`src/rtl/reg_file_pkg.sv`:
```
// Shared defaults and index/data typedefs for the multi-port register file.
package reg_file_pkg;

  localparam int unsigned RF_DATA_W = 32;
  localparam int unsigned RF_ADDR_W = 5;
  localparam int unsigned RF_NUM_RD = 2;
  localparam int unsigned RF_NUM_WR = 2;

  typedef logic [RF_ADDR_W-1:0] rf_idx_t;
  typedef logic [RF_DATA_W-1:0] rf_data_t;

endpackage

```
`src/rtl/reg_file_mp_if.sv`:
```
// ID/WB bus of the register file: master = pipeline stages, slave = register file.
interface reg_file_mp_if
  import reg_file_pkg::*;
#(
  parameter int unsigned DATA_W = RF_DATA_W,
  parameter int unsigned ADDR_W = RF_ADDR_W,
  parameter int unsigned NUM_RD = RF_NUM_RD,
  parameter int unsigned NUM_WR = RF_NUM_WR
) ();

  logic [NUM_WR-1:0]        WB_wen;
  logic [NUM_WR*ADDR_W-1:0] WB_rd;
  logic [NUM_WR*DATA_W-1:0] WB_wdata;
  logic [NUM_RD*ADDR_W-1:0] ID_ra;
  logic [NUM_RD*DATA_W-1:0] ID_rdata;
  logic                     ID_issue_en;
  logic [ADDR_W-1:0]        ID_issue_rd;
  logic [NUM_RD-1:0]        ID_pending;

  modport master (
    output WB_wen, WB_rd, WB_wdata, ID_ra, ID_issue_en, ID_issue_rd,
    input  ID_rdata, ID_pending
  );

  modport slave (
    input  WB_wen, WB_rd, WB_wdata, ID_ra, ID_issue_en, ID_issue_rd,
    output ID_rdata, ID_pending
  );

endinterface

```
`src/rtl/reg_file_scoreboard.sv`:
```
// Per-register pending flags: set on issue, cleared by writeback, issue wins on a tie.
// Optional same-cycle forwarding of the clear when REGFILE_BYPASS_EN is defined.
module reg_file_scoreboard
  import reg_file_pkg::*;
#(
  parameter int unsigned ADDR_W = RF_ADDR_W,
  parameter int unsigned NUM_RD = RF_NUM_RD,
  parameter int unsigned NUM_WR = RF_NUM_WR
) (
  input  logic                     clk,
  input  logic                     rst_n,
  input  logic                     i_issue_en,
  input  logic [ADDR_W-1:0]        i_issue_rd,
  input  logic [NUM_WR-1:0]        i_wen,
  input  logic [NUM_WR*ADDR_W-1:0] i_wrd,
  input  logic [NUM_RD*ADDR_W-1:0] i_ra,
  output logic [NUM_RD-1:0]        o_pending_c
);

  localparam int unsigned DEPTH = 2 ** ADDR_W;

  logic [DEPTH-1:0]  r_pending;
  logic [DEPTH-1:0]  w_clr;
  logic [DEPTH-1:0]  w_pending_nxt;
  logic [ADDR_W-1:0] w_idx;

  // Writeback clears, issue sets; index 0 can never become pending
  always_comb begin
    w_clr = '0;
    for (int unsigned p = 0; p < NUM_WR; p++) begin
      if (i_wen[p]) w_clr[i_wrd[p*ADDR_W +: ADDR_W]] = 1'b1;
    end
    w_pending_nxt = r_pending & ~w_clr;
    if (i_issue_en) w_pending_nxt[i_issue_rd] = 1'b1;
    w_pending_nxt[0] = 1'b0;
  end

  always_ff @(posedge clk or negedge rst_n) begin
    if (!rst_n) r_pending <= '0;
    else        r_pending <= w_pending_nxt;
  end

  always_comb begin
    o_pending_c = '0;
    w_idx       = '0;
    for (int unsigned r = 0; r < NUM_RD; r++) begin
      w_idx          = i_ra[r*ADDR_W +: ADDR_W];
      o_pending_c[r] = r_pending[w_idx];
`ifdef REGFILE_BYPASS_EN
      if (w_clr[w_idx] && !(i_issue_en && (i_issue_rd == w_idx))) o_pending_c[r] = 1'b0;
`endif
    end
  end

endmodule

```
`src/rtl/reg_file_mp.sv`:
```
// Multi-port register file (NUM_RD comb reads, NUM_WR writes, reg 0 hardwired to zero) with pending scoreboard.
// Define REGFILE_BYPASS_EN for write-first forwarding of same-cycle writeback data to the read ports.
module reg_file_mp
  import reg_file_pkg::*;
#(
  parameter int unsigned DATA_W = RF_DATA_W,
  parameter int unsigned ADDR_W = RF_ADDR_W,
  parameter int unsigned NUM_RD = RF_NUM_RD,
  parameter int unsigned NUM_WR = RF_NUM_WR
) (
  input logic          clk,
  input logic          rst_n,
  reg_file_mp_if.slave bus
);

  localparam int unsigned DEPTH = 2 ** ADDR_W;

  logic [DATA_W-1:0]        r_regs [DEPTH];
  logic [NUM_RD*DATA_W-1:0] w_rdata;
  logic [NUM_RD-1:0]        w_pending;
  logic [ADDR_W-1:0]        w_ra;

  // Ports applied in ascending order so the highest-index port wins a collision
  always_ff @(posedge clk or negedge rst_n) begin
    if (!rst_n) begin
      for (int unsigned i = 0; i < DEPTH; i++) r_regs[i] <= '0;
    end else begin
      for (int unsigned p = 0; p < NUM_WR; p++) begin
        if (bus.WB_wen[p] && (bus.WB_rd[p*ADDR_W +: ADDR_W] != '0)) begin
          r_regs[bus.WB_rd[p*ADDR_W +: ADDR_W]] <= bus.WB_wdata[p*DATA_W +: DATA_W];
        end
      end
    end
  end

  always_comb begin
    w_rdata = '0;
    w_ra    = '0;
    for (int unsigned r = 0; r < NUM_RD; r++) begin
      w_ra = bus.ID_ra[r*ADDR_W +: ADDR_W];
      if (w_ra != '0) w_rdata[r*DATA_W +: DATA_W] = r_regs[w_ra];
`ifdef REGFILE_BYPASS_EN
      for (int unsigned p = 0; p < NUM_WR; p++) begin
        if (bus.WB_wen[p] && (w_ra != '0) && (bus.WB_rd[p*ADDR_W +: ADDR_W] == w_ra)) begin
          w_rdata[r*DATA_W +: DATA_W] = bus.WB_wdata[p*DATA_W +: DATA_W];
        end
      end
`endif
    end
  end

  reg_file_scoreboard #(
    .ADDR_W(ADDR_W),
    .NUM_RD(NUM_RD),
    .NUM_WR(NUM_WR)
  ) u_scoreboard (
    .clk        (clk),
    .rst_n      (rst_n),
    .i_issue_en (bus.ID_issue_en),
    .i_issue_rd (bus.ID_issue_rd),
    .i_wen      (bus.WB_wen),
    .i_wrd      (bus.WB_rd),
    .i_ra       (bus.ID_ra),
    .o_pending_c(w_pending)
  );

  assign bus.ID_rdata   = w_rdata;
  assign bus.ID_pending = w_pending;

endmodule
```
`src/flat_wrapper.sv`:
```
// flat-port wrapper written by rule: the top's interface ports become plain ports
module reg_file_mp_flat import reg_file_pkg::*;
#(
  parameter int unsigned DATA_W = RF_DATA_W,
  parameter int unsigned ADDR_W = RF_ADDR_W,
  parameter int unsigned NUM_RD = RF_NUM_RD,
  parameter int unsigned NUM_WR = RF_NUM_WR
)
  (clk, rst_n, bus_WB_wen, bus_WB_rd, bus_WB_wdata, bus_ID_ra, bus_ID_issue_en, bus_ID_issue_rd, bus_ID_rdata, bus_ID_pending);
  reg_file_mp_if #(.DATA_W(DATA_W), .ADDR_W(ADDR_W), .NUM_RD(NUM_RD), .NUM_WR(NUM_WR)) bus_i ();
  input logic clk;
  input logic rst_n;
  input wire logic [$bits(bus_i.WB_wen)-1:0] bus_WB_wen;
  input wire logic [$bits(bus_i.WB_rd)-1:0] bus_WB_rd;
  input wire logic [$bits(bus_i.WB_wdata)-1:0] bus_WB_wdata;
  input wire logic [$bits(bus_i.ID_ra)-1:0] bus_ID_ra;
  input wire logic [$bits(bus_i.ID_issue_en)-1:0] bus_ID_issue_en;
  input wire logic [$bits(bus_i.ID_issue_rd)-1:0] bus_ID_issue_rd;
  output wire logic [$bits(bus_i.ID_rdata)-1:0] bus_ID_rdata;
  output wire logic [$bits(bus_i.ID_pending)-1:0] bus_ID_pending;
  assign bus_i.WB_wen = bus_WB_wen;
  assign bus_i.WB_rd = bus_WB_rd;
  assign bus_i.WB_wdata = bus_WB_wdata;
  assign bus_i.ID_ra = bus_ID_ra;
  assign bus_i.ID_issue_en = bus_ID_issue_en;
  assign bus_i.ID_issue_rd = bus_ID_issue_rd;
  assign bus_ID_rdata = bus_i.ID_rdata;
  assign bus_ID_pending = bus_i.ID_pending;
  reg_file_mp #(.DATA_W(DATA_W), .ADDR_W(ADDR_W), .NUM_RD(NUM_RD), .NUM_WR(NUM_WR)) u_core (.clk(clk), .rst_n(rst_n), .bus(bus_i));
endmodule
```
`config.mk`:
```
export PLATFORM = ihp-sg13g2
export DESIGN_NAME = reg_file_mp_flat
export DESIGN_NICKNAME = d
export VERILOG_FILES = /design/src/rtl/reg_file_pkg.sv /design/src/rtl/reg_file_mp_if.sv /design/src/rtl/reg_file_scoreboard.sv /design/src/rtl/reg_file_mp.sv /design/src/flat_wrapper.sv
export SDC_FILE = /design/constraint.sdc
export NUM_CORES = 2
export LEC_CHECK = 0
export BUFFER_PORTS_ARGS = -buffer_cell sg13g2_buf_4
export CORE_MARGIN = 20
export CORE_UTILIZATION = 25
export CTS_CLUSTER_DIAMETER = 30
export DETAILED_ROUTE_END_ITERATION = 8
export MAX_ROUTING_LAYER = Metal4
export PLACE_DENSITY = 0.51
export SYNTH_ARGS = -nofsm -noshare
export SYNTH_HDL_FRONTEND = slang
export SYNTH_SLANG_ARGS = --single-unit
```
`constraint.sdc`:
```
create_clock -name clk -period 2.7 [get_ports clk]
set_input_delay 0.135 -clock clk [delete_from_list [all_inputs] [get_ports clk]]
set_output_delay 0.135 -clock clk [all_outputs]
set_load 0.03 [all_outputs]
```
`ihp-sg13g2_excerpts/config.mk`:
```
# From ihp-sg13g2/config.mk (excerpt)
# A value set with ?= is a default, which the design's own settings replace.
export DONT_USE_CELLS += \
sg13g2_lgcp_1 \
sg13g2_sighold \
sg13g2_slgcp_1 \
sg13g2_dfrbp_2
export MIN_ROUTING_LAYER    ?= Metal2
export MAX_ROUTING_LAYER    ?= Metal5
```
`ihp-sg13g2_excerpts/tech.lef`:
```
# From ihp-sg13g2/lef/sg13g2_tech.lef (excerpt)
LAYER Metal1
  TYPE ROUTING ;
  DIRECTION HORIZONTAL ;
  PITCH 0.42 ;
  WIDTH 0.16 ;
END Metal1
LAYER Metal2
  TYPE ROUTING ;
  DIRECTION VERTICAL ;
  PITCH 0.48 ;
  WIDTH 0.20 ;
END Metal2
LAYER Metal3
  TYPE ROUTING ;
  DIRECTION HORIZONTAL ;
  PITCH 0.42 ;
  WIDTH 0.20 ;
END Metal3
LAYER Metal4
  TYPE ROUTING ;
  DIRECTION VERTICAL ;
  PITCH 0.48 ;
  WIDTH 0.20 ;
END Metal4
LAYER Metal5
  TYPE ROUTING ;
  DIRECTION HORIZONTAL ;
  PITCH 0.42 ;
  WIDTH 0.20 ;
END Metal5
# From ihp-sg13g2/lef/sg13g2_stdcell.lef (excerpt)
SITE CoreSite
  CLASS CORE ;
  SIZE 0.48 BY 3.78 ;
END CoreSite
```
`ihp-sg13g2_excerpts/setRC.tcl`:
```
# From ihp-sg13g2/setRC.tcl (excerpt)
# Resistance in kohm and capacitance in pF, per um of wire. Final timing uses extracted values instead.
set_layer_rc -layer Metal2 -resistance 2.53519E-03 -capacitance 1.69121E-04
set_layer_rc -layer Metal3 -resistance 1.54329E-03 -capacitance 1.82832E-04
set_layer_rc -layer Metal4 -resistance 6.31424E-04 -capacitance 1.66454E-04
set_layer_rc -layer Metal5 -resistance 6.84051E-04 -capacitance 8.57431E-05
set_wire_rc -signal -resistance 2.07259E-03 -capacitance 1.73072E-04
set_wire_rc -clock -resistance 2.48603E-03 -capacitance 1.44812E-04
```
`ihp-sg13g2_excerpts/cells.lib`:
```
/* An excerpt, not the whole library; the values are those that the flow read. It holds, for a
   selection of cell families, the type with the most instances after synthesis. It also covers part
   of the worst setup path after layout. Delay tables are given for some arcs of that path, cut to
   the rows and columns near its slews and loads. Where several tables fit an arc's edges, the
   slowest sets its delay; tables that set no delay on this path are left out. Other cells,
   attributes and tables are omitted. */
/* ihp-sg13g2/lib/sg13g2_stdcell_typ_1p20V_25C.lib */
library (sg13g2_stdcell_typ_1p20V_25C) {
  delay_model : table_lookup;
  capacitive_load_unit (1,pf);
  leakage_power_unit : "1pW";
  time_unit : "1ns";
  voltage_unit : "1V";
  nom_temperature : 25;
  nom_voltage : 1.2;
  operating_conditions (sg13g2_stdcell_typ_1p20V_25C) {
    process : 1;
    temperature : 25;
    voltage : 1.2;
  }
  lu_table_template (TIMING_DELAY_7x7ds1) {
    variable_1 : input_net_transition;
    variable_2 : total_output_net_capacitance;
  }
  cell (sg13g2_a21oi_1) {
    area : 9.072;
    cell_leakage_power : 114.477;
    pin (Y) {
      direction : "output";
      function : "!((A1*A2)+B1)";
    }
    pin (A1) {
      direction : "input";
      capacitance : 0.00301392;
      rise_capacitance : 0.00298592;
      fall_capacitance : 0.00304192;
    }
    pin (A2) {
      direction : "input";
      capacitance : 0.00304949;
      rise_capacitance : 0.00309582;
      fall_capacitance : 0.00300316;
    }
    pin (B1) {
      direction : "input";
      capacitance : 0.00287829;
      rise_capacitance : 0.0029488;
      fall_capacitance : 0.00280779;
    }
  }
  cell (sg13g2_buf_4) {
    area : 14.5152;
    pin (X) {
      direction : "output";
      function : "A";
      timing () {
        related_pin : "A";
        timing_sense : positive_unate;
        timing_type : combinational;
        cell_rise (TIMING_DELAY_7x7ds1) {
          index_1 ("0.0186, 0.0966, 0.174");
          index_2 ("0.001, 0.0936");
          values ( \
            "0.0708627, 0.146472", \
            "0.112562, 0.189354", \
            "0.142069, 0.221334" \
          );
        }
      }
    }
    pin (A) {
      direction : "input";
      capacitance : 0.00370215;
      rise_capacitance : 0.0038592;
      fall_capacitance : 0.00354511;
    }
  }
  cell (sg13g2_buf_8) {
    area : 23.5872;
    pin (X) {
      direction : "output";
      function : "A";
      timing () {
        related_pin : "A";
        timing_sense : positive_unate;
        timing_type : combinational;
        cell_rise (TIMING_DELAY_7x7ds1) {
          index_1 ("0.6408, 1.263");
          index_2 ("0.001, 0.1872");
          values ( \
            "0.202884, 0.292883", \
            "0.269509, 0.377137" \
          );
        }
      }
    }
    pin (A) {
      direction : "input";
      capacitance : 0.00856578;
      rise_capacitance : 0.00870885;
      fall_capacitance : 0.00842272;
    }
  }
  cell (sg13g2_dfrbpq_1) {
    area : 48.9888;
    cell_leakage_power : 510.516;
    pin (Q) {
      direction : "output";
      function : "IQ";
    }
    pin (CLK) {
      direction : "input";
      capacitance : 0.00276968;
      rise_capacitance : 0.00296935;
      fall_capacitance : 0.00253673;
    }
    pin (D) {
      direction : "input";
      capacitance : 0.00141962;
      rise_capacitance : 0.00140953;
      fall_capacitance : 0.00142972;
    }
    pin (RESET_B) {
      direction : "input";
      capacitance : 0.00508666;
      rise_capacitance : 0.00509659;
      fall_capacitance : 0.00507838;
    }
    ff (IQ,IQN) {
      clear : "RESET_B'";
      clocked_on : "CLK";
      next_state : "D";
    }
  }
  cell (sg13g2_nand2_1) {
    area : 7.2576;
    cell_leakage_power : 81.2456;
    pin (Y) {
      direction : "output";
      function : "!(A*B)";
      timing () {
        related_pin : "B";
        timing_sense : negative_unate;
        timing_type : combinational;
        cell_fall (TIMING_DELAY_7x7ds1) {
          index_1 ("0.0186, 0.0966, 0.174");
          index_2 ("0.001, 0.0234, 0.039, 0.0648");
          values ( \
            "0.0350609, 0.128175, 0.191859, 0.297118", \
            "0.0596944, 0.16506, 0.229528, 0.335047", \
            "0.0739712, 0.196359, 0.264002, 0.370969" \
          );
        }
      }
    }
    pin (A) {
      direction : "input";
      capacitance : 0.00288593;
      rise_capacitance : 0.00292764;
      fall_capacitance : 0.00284422;
    }
    pin (B) {
      direction : "input";
      capacitance : 0.00297812;
      rise_capacitance : 0.00309603;
      fall_capacitance : 0.0028602;
    }
  }
  cell (sg13g2_nor3_2) {
    area : 16.3296;
    pin (Y) {
      direction : "output";
      function : "!(A+B+C)";
      timing () {
        related_pin : "B";
        timing_sense : negative_unate;
        timing_type : combinational;
        cell_rise (TIMING_DELAY_7x7ds1) {
          index_1 ("0.174, 0.3294");
          index_2 ("0.1296, 0.216");
          values ( \
            "0.689967, 1.07028", \
            "0.744561, 1.12484" \
          );
        }
      }
    }
    pin (A) {
      direction : "input";
      capacitance : 0.00575969;
      rise_capacitance : 0.00569391;
      fall_capacitance : 0.00582547;
    }
    pin (B) {
      direction : "input";
      capacitance : 0.0057518;
      rise_capacitance : 0.00575015;
      fall_capacitance : 0.00575344;
    }
    pin (C) {
      direction : "input";
      capacitance : 0.00557185;
      rise_capacitance : 0.00574315;
      fall_capacitance : 0.00540054;
    }
  }
  cell (sg13g2_o21ai_1) {
    area : 9.072;
    pin (Y) {
      direction : "output";
      function : "!((A1+A2)*B1)";
      timing () {
        related_pin : "B1";
        timing_sense : negative_unate;
        timing_type : combinational;
        when : "(!A1 * A2)";
        cell_rise (TIMING_DELAY_7x7ds1) {
          index_1 ("0.0186, 0.0966");
          index_2 ("0.001, 0.0234");
          values ( \
            "0.0262113, 0.103863", \
            "0.049992, 0.147256" \
          );
        }
      }
    }
    pin (A1) {
      direction : "input";
      capacitance : 0.00337155;
      rise_capacitance : 0.00346418;
      fall_capacitance : 0.00327892;
    }
    pin (A2) {
      direction : "input";
      capacitance : 0.0033406;
      rise_capacitance : 0.00352754;
      fall_capacitance : 0.00315366;
    }
    pin (B1) {
      direction : "input";
      capacitance : 0.00320963;
      rise_capacitance : 0.00329962;
      fall_capacitance : 0.00311964;
    }
  }
}
```
Word-level counts from Yosys, hierarchy flattened:

Index checks and enable logic that the tools add are counted.

* output and inout port bits: 66
* input port bits: 94
* flip-flop bits (word level): 1055

* $lt $le $gt $ge: 14
* reductions and logical operators: 11
* bitwise operators: 8
* multiplexer cells: 29

Operator list (count)
* $bwmux W1024: 2
* $mux W1024: 2
* $mux W32: 11
* $bmux W32 S5: 2
* $demux W32 S5: 2
* $or A32 B32 Y32: 2
* $and A32 B32 Y32: 1
* $not A32 Y32: 1
* $lt A5 B6 Y1 const B: 5
* $ge A6 B6 Y1 const B: 4
* $not A5 Y6: 4
* $reduce_bool A5 Y1: 4
* $demux W1 S5: 3
* $ge A5 B1 Y1 const B: 3
* $lt A6 B1 Y1 const B: 2
* $bmux W1 S5: 2
* $logic_and A1 B1 Y1: 7
* $mux W1: 5

Logic depth before layout (Yosys ltp):

* depth after elaboration: 11
* gate-level depth with buffers: 10

By module:

Synthesis repeated with hierarchy kept, for this count alone.

* cell total of the unflattened synthesis: 7395
* area, all modules: 131084.0 sq um

By module, submodules not included
* reg_file_mp: area an instance 126959.9 sq um, cells an instance 7125, sequential area each 48596.9 sq um, times used 1
* reg_file_scoreboard: area an instance 4124.1 sq um, cells an instance 270, sequential area each 1518.7 sq um, times used 1

Worst setup path before layout:

No wires, ideal clock.

* kind: input-to-output
* from: in bus_ID_ra[0]
* to: out bus_ID_rdata[6]
* slack: 1393 ps
* cell stages on the path: 7
* data arrival time: 1172 ps
* buffers on the path: 3
* cell sequence: buf_4 -> buf_4 -> buf_4 -> mux4_1 -> mux2_1 -> o21ai_1 -> nand3_1

* word-level cells in the longest chain between the ends: 5
* elaborated cells between the ends (all ways): 6
* those cells by class: mux (4); bitwise (1); reduce/logical (1)

Ends and longest elaborated chain
* start, declared: line flat_wrapper.sv:16 `input wire logic [$bits(bus_i.ID_ra)-1:0] bus_ID_ra;`
* $not A5 Y6 (not written as such): line reg_file_mp.sv:41 `if (w_ra != '0) w_rdata[r*DATA_W +: DATA_W] = r_regs[w_ra];`
* $bmux W32 S5: line reg_file_mp.sv:41
* $mux W32 (not written as such) (2 in series): line reg_file_mp.sv:41
* $mux W32 *: line reg_file_mp.sv:41
* end, declared: line flat_wrapper.sv:19 `output wire logic [$bits(bus_i.ID_rdata)-1:0] bus_ID_rdata;`

Every way passes the cells marked *; elsewhere a longest branch is shown, timed or not. The select of a mux whose other input is x is not followed.

Worst setup path after layout:

* from: in bus_WB_rd[6]
* to: reg u_core.r_regs[303] (netlist name)

* word-level cells in the longest chain between the ends: 7
* elaborated cells between the ends (all ways): 10
* those cells by class: order compare (2); mux (4); bitwise (1); reduce/logical (3)

Ends and longest elaborated chain
* start, declared: line flat_wrapper.sv:14 `input wire logic [$bits(bus_i.WB_rd)-1:0] bus_WB_rd;`
* $not A5 Y6 (not written as such): line reg_file_mp.sv:30 `r_regs[bus.WB_rd[p*ADDR_W +: ADDR_W]] <= bus.WB_wdata[p*DATA_W +: DATA_W];`
* $ge A6 B6 Y1 (not written as such) or $lt A6 B1 Y1 (tied branches): line reg_file_mp.sv:30
* $logic_and A1 B1 Y1 (not written as such): line reg_file_mp.sv:30
* $mux W32 (not written as such): line reg_file_mp.sv:30
* $demux W32 S5: line reg_file_mp.sv:30
* $bwmux W1024: line reg_file_mp.sv:30
* $mux W1024 *: line reg_file_mp.sv:29 `if (bus.WB_wen[p] && (bus.WB_rd[p*ADDR_W +: ADDR_W] != '0)) begin`
* end signal, assigned by index: line reg_file_mp.sv:30
* end, declared: line reg_file_mp.sv:18 `logic [DATA_W-1:0] r_regs [DEPTH];`

Every way passes the cells marked *; elsewhere a longest branch is shown, timed or not.

Cells and area after synthesis, for the excerpt's cell types:

Instances and area
* dfrbpq_1: count 1023, area of all instances 50115.5 sq um
* a21oi_1: count 1002, area of all instances 9090.1 sq um
* nand2_1: count 973, area of all instances 7061.6 sq um
* o21ai_1: count 911, area of all instances 8264.6 sq um
* buf_4: count 266, area of all instances 3861.0 sq um
* buf_8: count 155, area of all instances 3656.0 sq um
* nor3_2: count 14, area of all instances 228.6 sq um
* types not in the excerpt (28): count 2946, area of all instances 43304.1 sq um
* all cells: count 7290, area of all instances 125581.7 sq um

Slew, load and delay along the final worst setup path:

With extracted wires. A load is pins plus wire; the timer also models wire resistance, so a delay can differ from the table's value at that load.

* kind: input-to-reg
* input arrival: 0.1350 ns

Arc by arc
* dlygate4sd3_1: pins A to X, transitions rise to rise, wire delay to the input 0.0002 ns, input transition 0.0005 ns, fanout 1, load capacitance 0.0154 pF, arc delay 0.3854 ns, arrival at the output 0.5206 ns
* buf_4: pins A to X, transitions rise to rise, wire delay to the input 0.0006 ns, input transition 0.0810 ns, fanout 7, load capacitance 0.0303 pF, arc delay 0.1282 ns, arrival at the output 0.6494 ns
* nand2_1: pins B to Y, transitions rise to fall, wire delay to the input 0.0004 ns, input transition 0.0472 ns, fanout 8, load capacitance 0.0526 pF, arc delay 0.2605 ns, arrival at the output 0.9104 ns
* nor3_2: pins B to Y, transitions fall to rise, wire delay to the input 0.0009 ns, input transition 0.3003 ns, fanout 7, load capacitance 0.1872 pF, arc delay 0.9794 ns, arrival at the output 1.8907 ns
* buf_8: pins A to X, transitions rise to rise, wire delay to the input 0.0029 ns, input transition 1.1744 ns, fanout 8, load capacitance 0.0951 pF, arc delay 0.3110 ns, arrival at the output 2.2045 ns
* buf_1: pins A to X, transitions rise to rise, wire delay to the input 0.0053 ns, input transition 0.0928 ns, fanout 4, load capacitance 0.0185 pF, arc delay 0.1330 ns, arrival at the output 2.3428 ns
* nand2_1: pins B to Y, transitions rise to fall, wire delay to the input 0.0001 ns, input transition 0.0836 ns, fanout 1, load capacitance 0.0041 pF, arc delay 0.0698 ns, arrival at the output 2.4127 ns
* o21ai_1: pins B1 to Y, transitions fall to rise, wire delay to the input 0.0000 ns, input transition 0.0449 ns, fanout 1, load capacitance 0.0022 pF, arc delay 0.0389 ns, arrival at the output 2.4516 ns
* dlygate4sd3_1: pins A to X, transitions rise to rise, wire delay to the input 0.0000 ns, input transition 0.0658 ns, fanout 1, load capacitance 0.0032 pF, arc delay 0.3772 ns, arrival at the output 2.8289 ns

* data arrival time: 2.8289 ns
* data required time: 3.0438 ns
* slack: 0.2149 ns

==> metrics <==
outcome=complete, but fails checks; violated checks=max-fanout violations; Die Span Y=749 µm; max incr delay on CP=0.98 ns; hold_buf cts=101; worst clock skew on the final layout=0 ns; endpoint type of the worst setup path=flip-flop; buffers and inverters on the worst path=5; RD Place Congestion=0.654; total congestion overflow=0; endpoints failing setup=0; number of buffers on the longest clock path=4; final-report max-slew violation count=0; final hold violations=0; share of the yosys chip area belonging to registers=39.9%; first-pass GRT wire length=624 mm; data arrival time at the worst-slack endpoint=2.83 ns; worst reg2reg endpoint=u_core.r_regs[787]; Internal Dissipation=56200 µW; aggregate global-route resource usage=14.1%; first drt pass iteration count=5; Post-Syn Nets=7384; worst supply voltage drop on vdd=9.74 mV; layout-stage area growth over the synthesis result=21.6%; Num Clock Sinks=1023; die extent in x=749 µm; clock root buffer master=sg13g2_buf_16; Ys Warns=1; area enclosed by the die boundary=561000 µm²; TritonCTS buffer count=448; number of port buffers=159; Primary FF master, synth=sg13g2_dfrbpq_1; maxcap violations=0; Switching Share=21.6%; remaining routing DRC violations=0; buffer count from post-CTS setup fixing=0; critical path's slowest cell=sg13g2_nor3_2; Endpoint, Worst Hold=u_core.r_regs[358]; worst-path cell chain=dlygate4sd3_1, buf_4, nand2_1, nor3_2, buf_8, buf_1, nand2_1, o21ai_1, dlygate4sd3_1; total net switching power=15500 µW; part of the power in the clock network=48.6%; number of vias per cell after detailed routing=7.40; Cells on Worst Hold Path=4; wire length per cell=52.3 µm; I/O pin total=160; summed negative setup slack over all endpoints=0 ns; category of cells accounting for the largest share of critical-path delay=buffers and inverters; overall via count from detail_route=65400; proportion of layout cells with a drive suffix above 1=13.2%; number of nets in the final layout=8632; aggregate routed wire length=462 mm; instance count of the mapped netlist=7290; flop-to-flop setup slack=1.71 ns; total standard cell area after synthesis=126000 µm²; count of routing violations after the opening detailed-route iteration=5163; remaining max-slew budget at the tightest pin=53.1%; RSZ-0062 raised after global routing=false; type of the worst min-delay path=in -> reg; count of unique library cells instantiated by Yosys=35; pins over their fanout limit=2; number of well taps=0; highest-count cells in the layout ignoring fill and taps=sg13g2_buf_1 (1112), sg13g2_dfrbpq_1 (1023), sg13g2_a21oi_1 (1002); top achievable clock speed=0.402 GHz; maximum fanout count along the critical path=8; logic gate share of total power=13.1%; number of inserted filler cells in the final layout=32300; Post-DRT Antenna Nets=0; slew at the pin closest to its max-slew limit=1.17 ns; mean instance size in the synthesized netlist=17.2 µm²; clock period minus worst slack=2.49 ns; Critical Setup Path Class=in -> reg; startpoint of the most critical hold path=bus_WB_rd[4]; pin count of the biggest net entering global routing=17; leakage power total=22.8 µW; clock tree from TritonCTS=built; total number of H-tree levels=6; Cell Rows=186; power density normalized to cell area=470 nW/µm²; Data required, critical path=3.04 ns; most common cell after layout, fill and taps aside=sg13g2_buf_1; share of the clock period used by the worst path after layout=92.0%; total power consumption of the routed design=71800 µW; sequential share of power=38.3%; number of antenna violations at the first check in global routing=20; effective utilization at floorplan=25.2%; area of the core=498000 µm²; via count of the first global-routing pass=63000; post-detail-place hpwl=358 mm; Gates resized, CTS repair=0; sort of element at the start of the critical path=input port; number of flip-flops and latches in the synthesized netlist=1023; Reg clk slew, reported paths=0.02 ns; source of the worst register-to-register timing path=u_core.r_regs[787]; worst r2r path cells=4; insertion delay of the later-clocked pin in the worst-skew pair=0.46 ns
## synth_stat cells (15+ instances only)
library cell     number  area [µm²]
sg13g2_a21oi_1     1002        9090
sg13g2_a221oi_1      65         943
sg13g2_a22oi_1      102        1110
sg13g2_and2_1       261        2370
sg13g2_buf_1        203        1470
sg13g2_buf_16        15         680
sg13g2_buf_2        268        2430
sg13g2_buf_4        266        3860
sg13g2_buf_8        155        3660
sg13g2_dfrbpq_1    1023       50100
sg13g2_inv_1         72         392
sg13g2_mux2_1       388        7040
sg13g2_mux4_1       457       17400
sg13g2_nand2_1      973        7060
sg13g2_nand2_2       32         348
sg13g2_nand2b_1      48         435
sg13g2_nand3_1       26         236
sg13g2_nand3b_1      22         279
sg13g2_nor2_1       532        3860
sg13g2_nor2_2        19         207
sg13g2_nor2b_1      366        3320
sg13g2_o21ai_1      911        8260
sg13g2_or2_1         17         154
## registers in the layout, indices dropped and copies added (netlist names)
signal,count
u_core.r_regs,992
u_core.u_scoreboard.r_pending,31
## worst max-delay path by stage
stage                     slack (ns)            endpoint          from  cells past startpoint
after global routing            0.20  u_core.r_regs[303]  bus_WB_rd[6]                      9
after global placement          0.32  u_core.r_regs[585]  bus_WB_rd[0]                     10
after floorplan                 1.39     bus_ID_rdata[6]  bus_ID_ra[0]                      7
after CTS                       0.30  u_core.r_regs[303]  bus_WB_rd[6]                      9
after detailed placement        0.27  u_core.r_regs[588]  bus_WB_rd[0]                     10
final                           0.21  u_core.r_regs[303]  bus_WB_rd[6]                      9
## area by class of cell
class	instances	area [µm²]	share of cell area [%]
antenna	12	65.3	0.0428
clock buffer	489	21700	14.2
clock inverter	245	1550	1.01
inverter	72	392	0.257
multi-input combinational	5288	63000	41.2
sequential	1023	50100	32.8
timing repair buffer	1705	16000	10.5
## power groups by stage
stage	clock network [µW]	logic (µW)	registers [µW]
final	34900	9420	27500
after global routing	35600	10200	27700
after CTS	34700	9330	27400
after detailed placement	0	9090	27500
after global placement	0	8950	27400
after floorplan	0	6710	26600
## stage by stage
stage | setup WS (ns) | hold slack (ns) | instances | instance area, µm² | util (%)
2_1_floorplan | 1.39 | 0.232 | 7290 | 126000 | -
3_3_place_gp | 0.321 | 0.284 | 7987 | 128000 | 25.7
3_5_place_dp | 0.271 | 0.291 | 7987 | 128000 | 25.7
4_1_cts | 0.302 | 0.000986 | 8822 | 153000 | 30.7
5_1_grt | 0.201 | 0.00968 | 8832 | 153000 | 30.7
6_report | 0.215 | 0.140 | 8834 | 153000 | 30.7
## worst register-to-register path, delay by kind of cell, from the launching register on
family                 cells  stage delay, ns
AND/OR/NAND/NOR            1            0.12
flip-flops                 1            0.20
AO/OA/AOI/OAI              2            0.14
buffers and inverters      1            0.41
## layer usage
layer	routed length, µm	part of all wire (%)	GRT usage [%]	vias to the layer above
Metal5	0	0	-	-
Metal4	29600	6.4	0.483	0
Metal3	226000	49	18.2	3216
Metal2	207000	45	22.7	32400
Metal1	-	-	-	29700
## logic make-up (layout without fill, tap and decap cells)
| logic type | after synthesis | after routing | share of synthesized area [%] |
|---|---|---|---|
| other cells | 0 | 12 | 0 |
| buf+inv | 979 | 2511 | 9.95 |
| mux | 845 | 845 | 19.5 |
| flops | 1023 | 1023 | 39.9 |
| compound gates | 2081 | 2081 | 15.5 |
| simple gates | 2362 | 2362 | 15.2 |
Power figures use the tool's default switching activity.
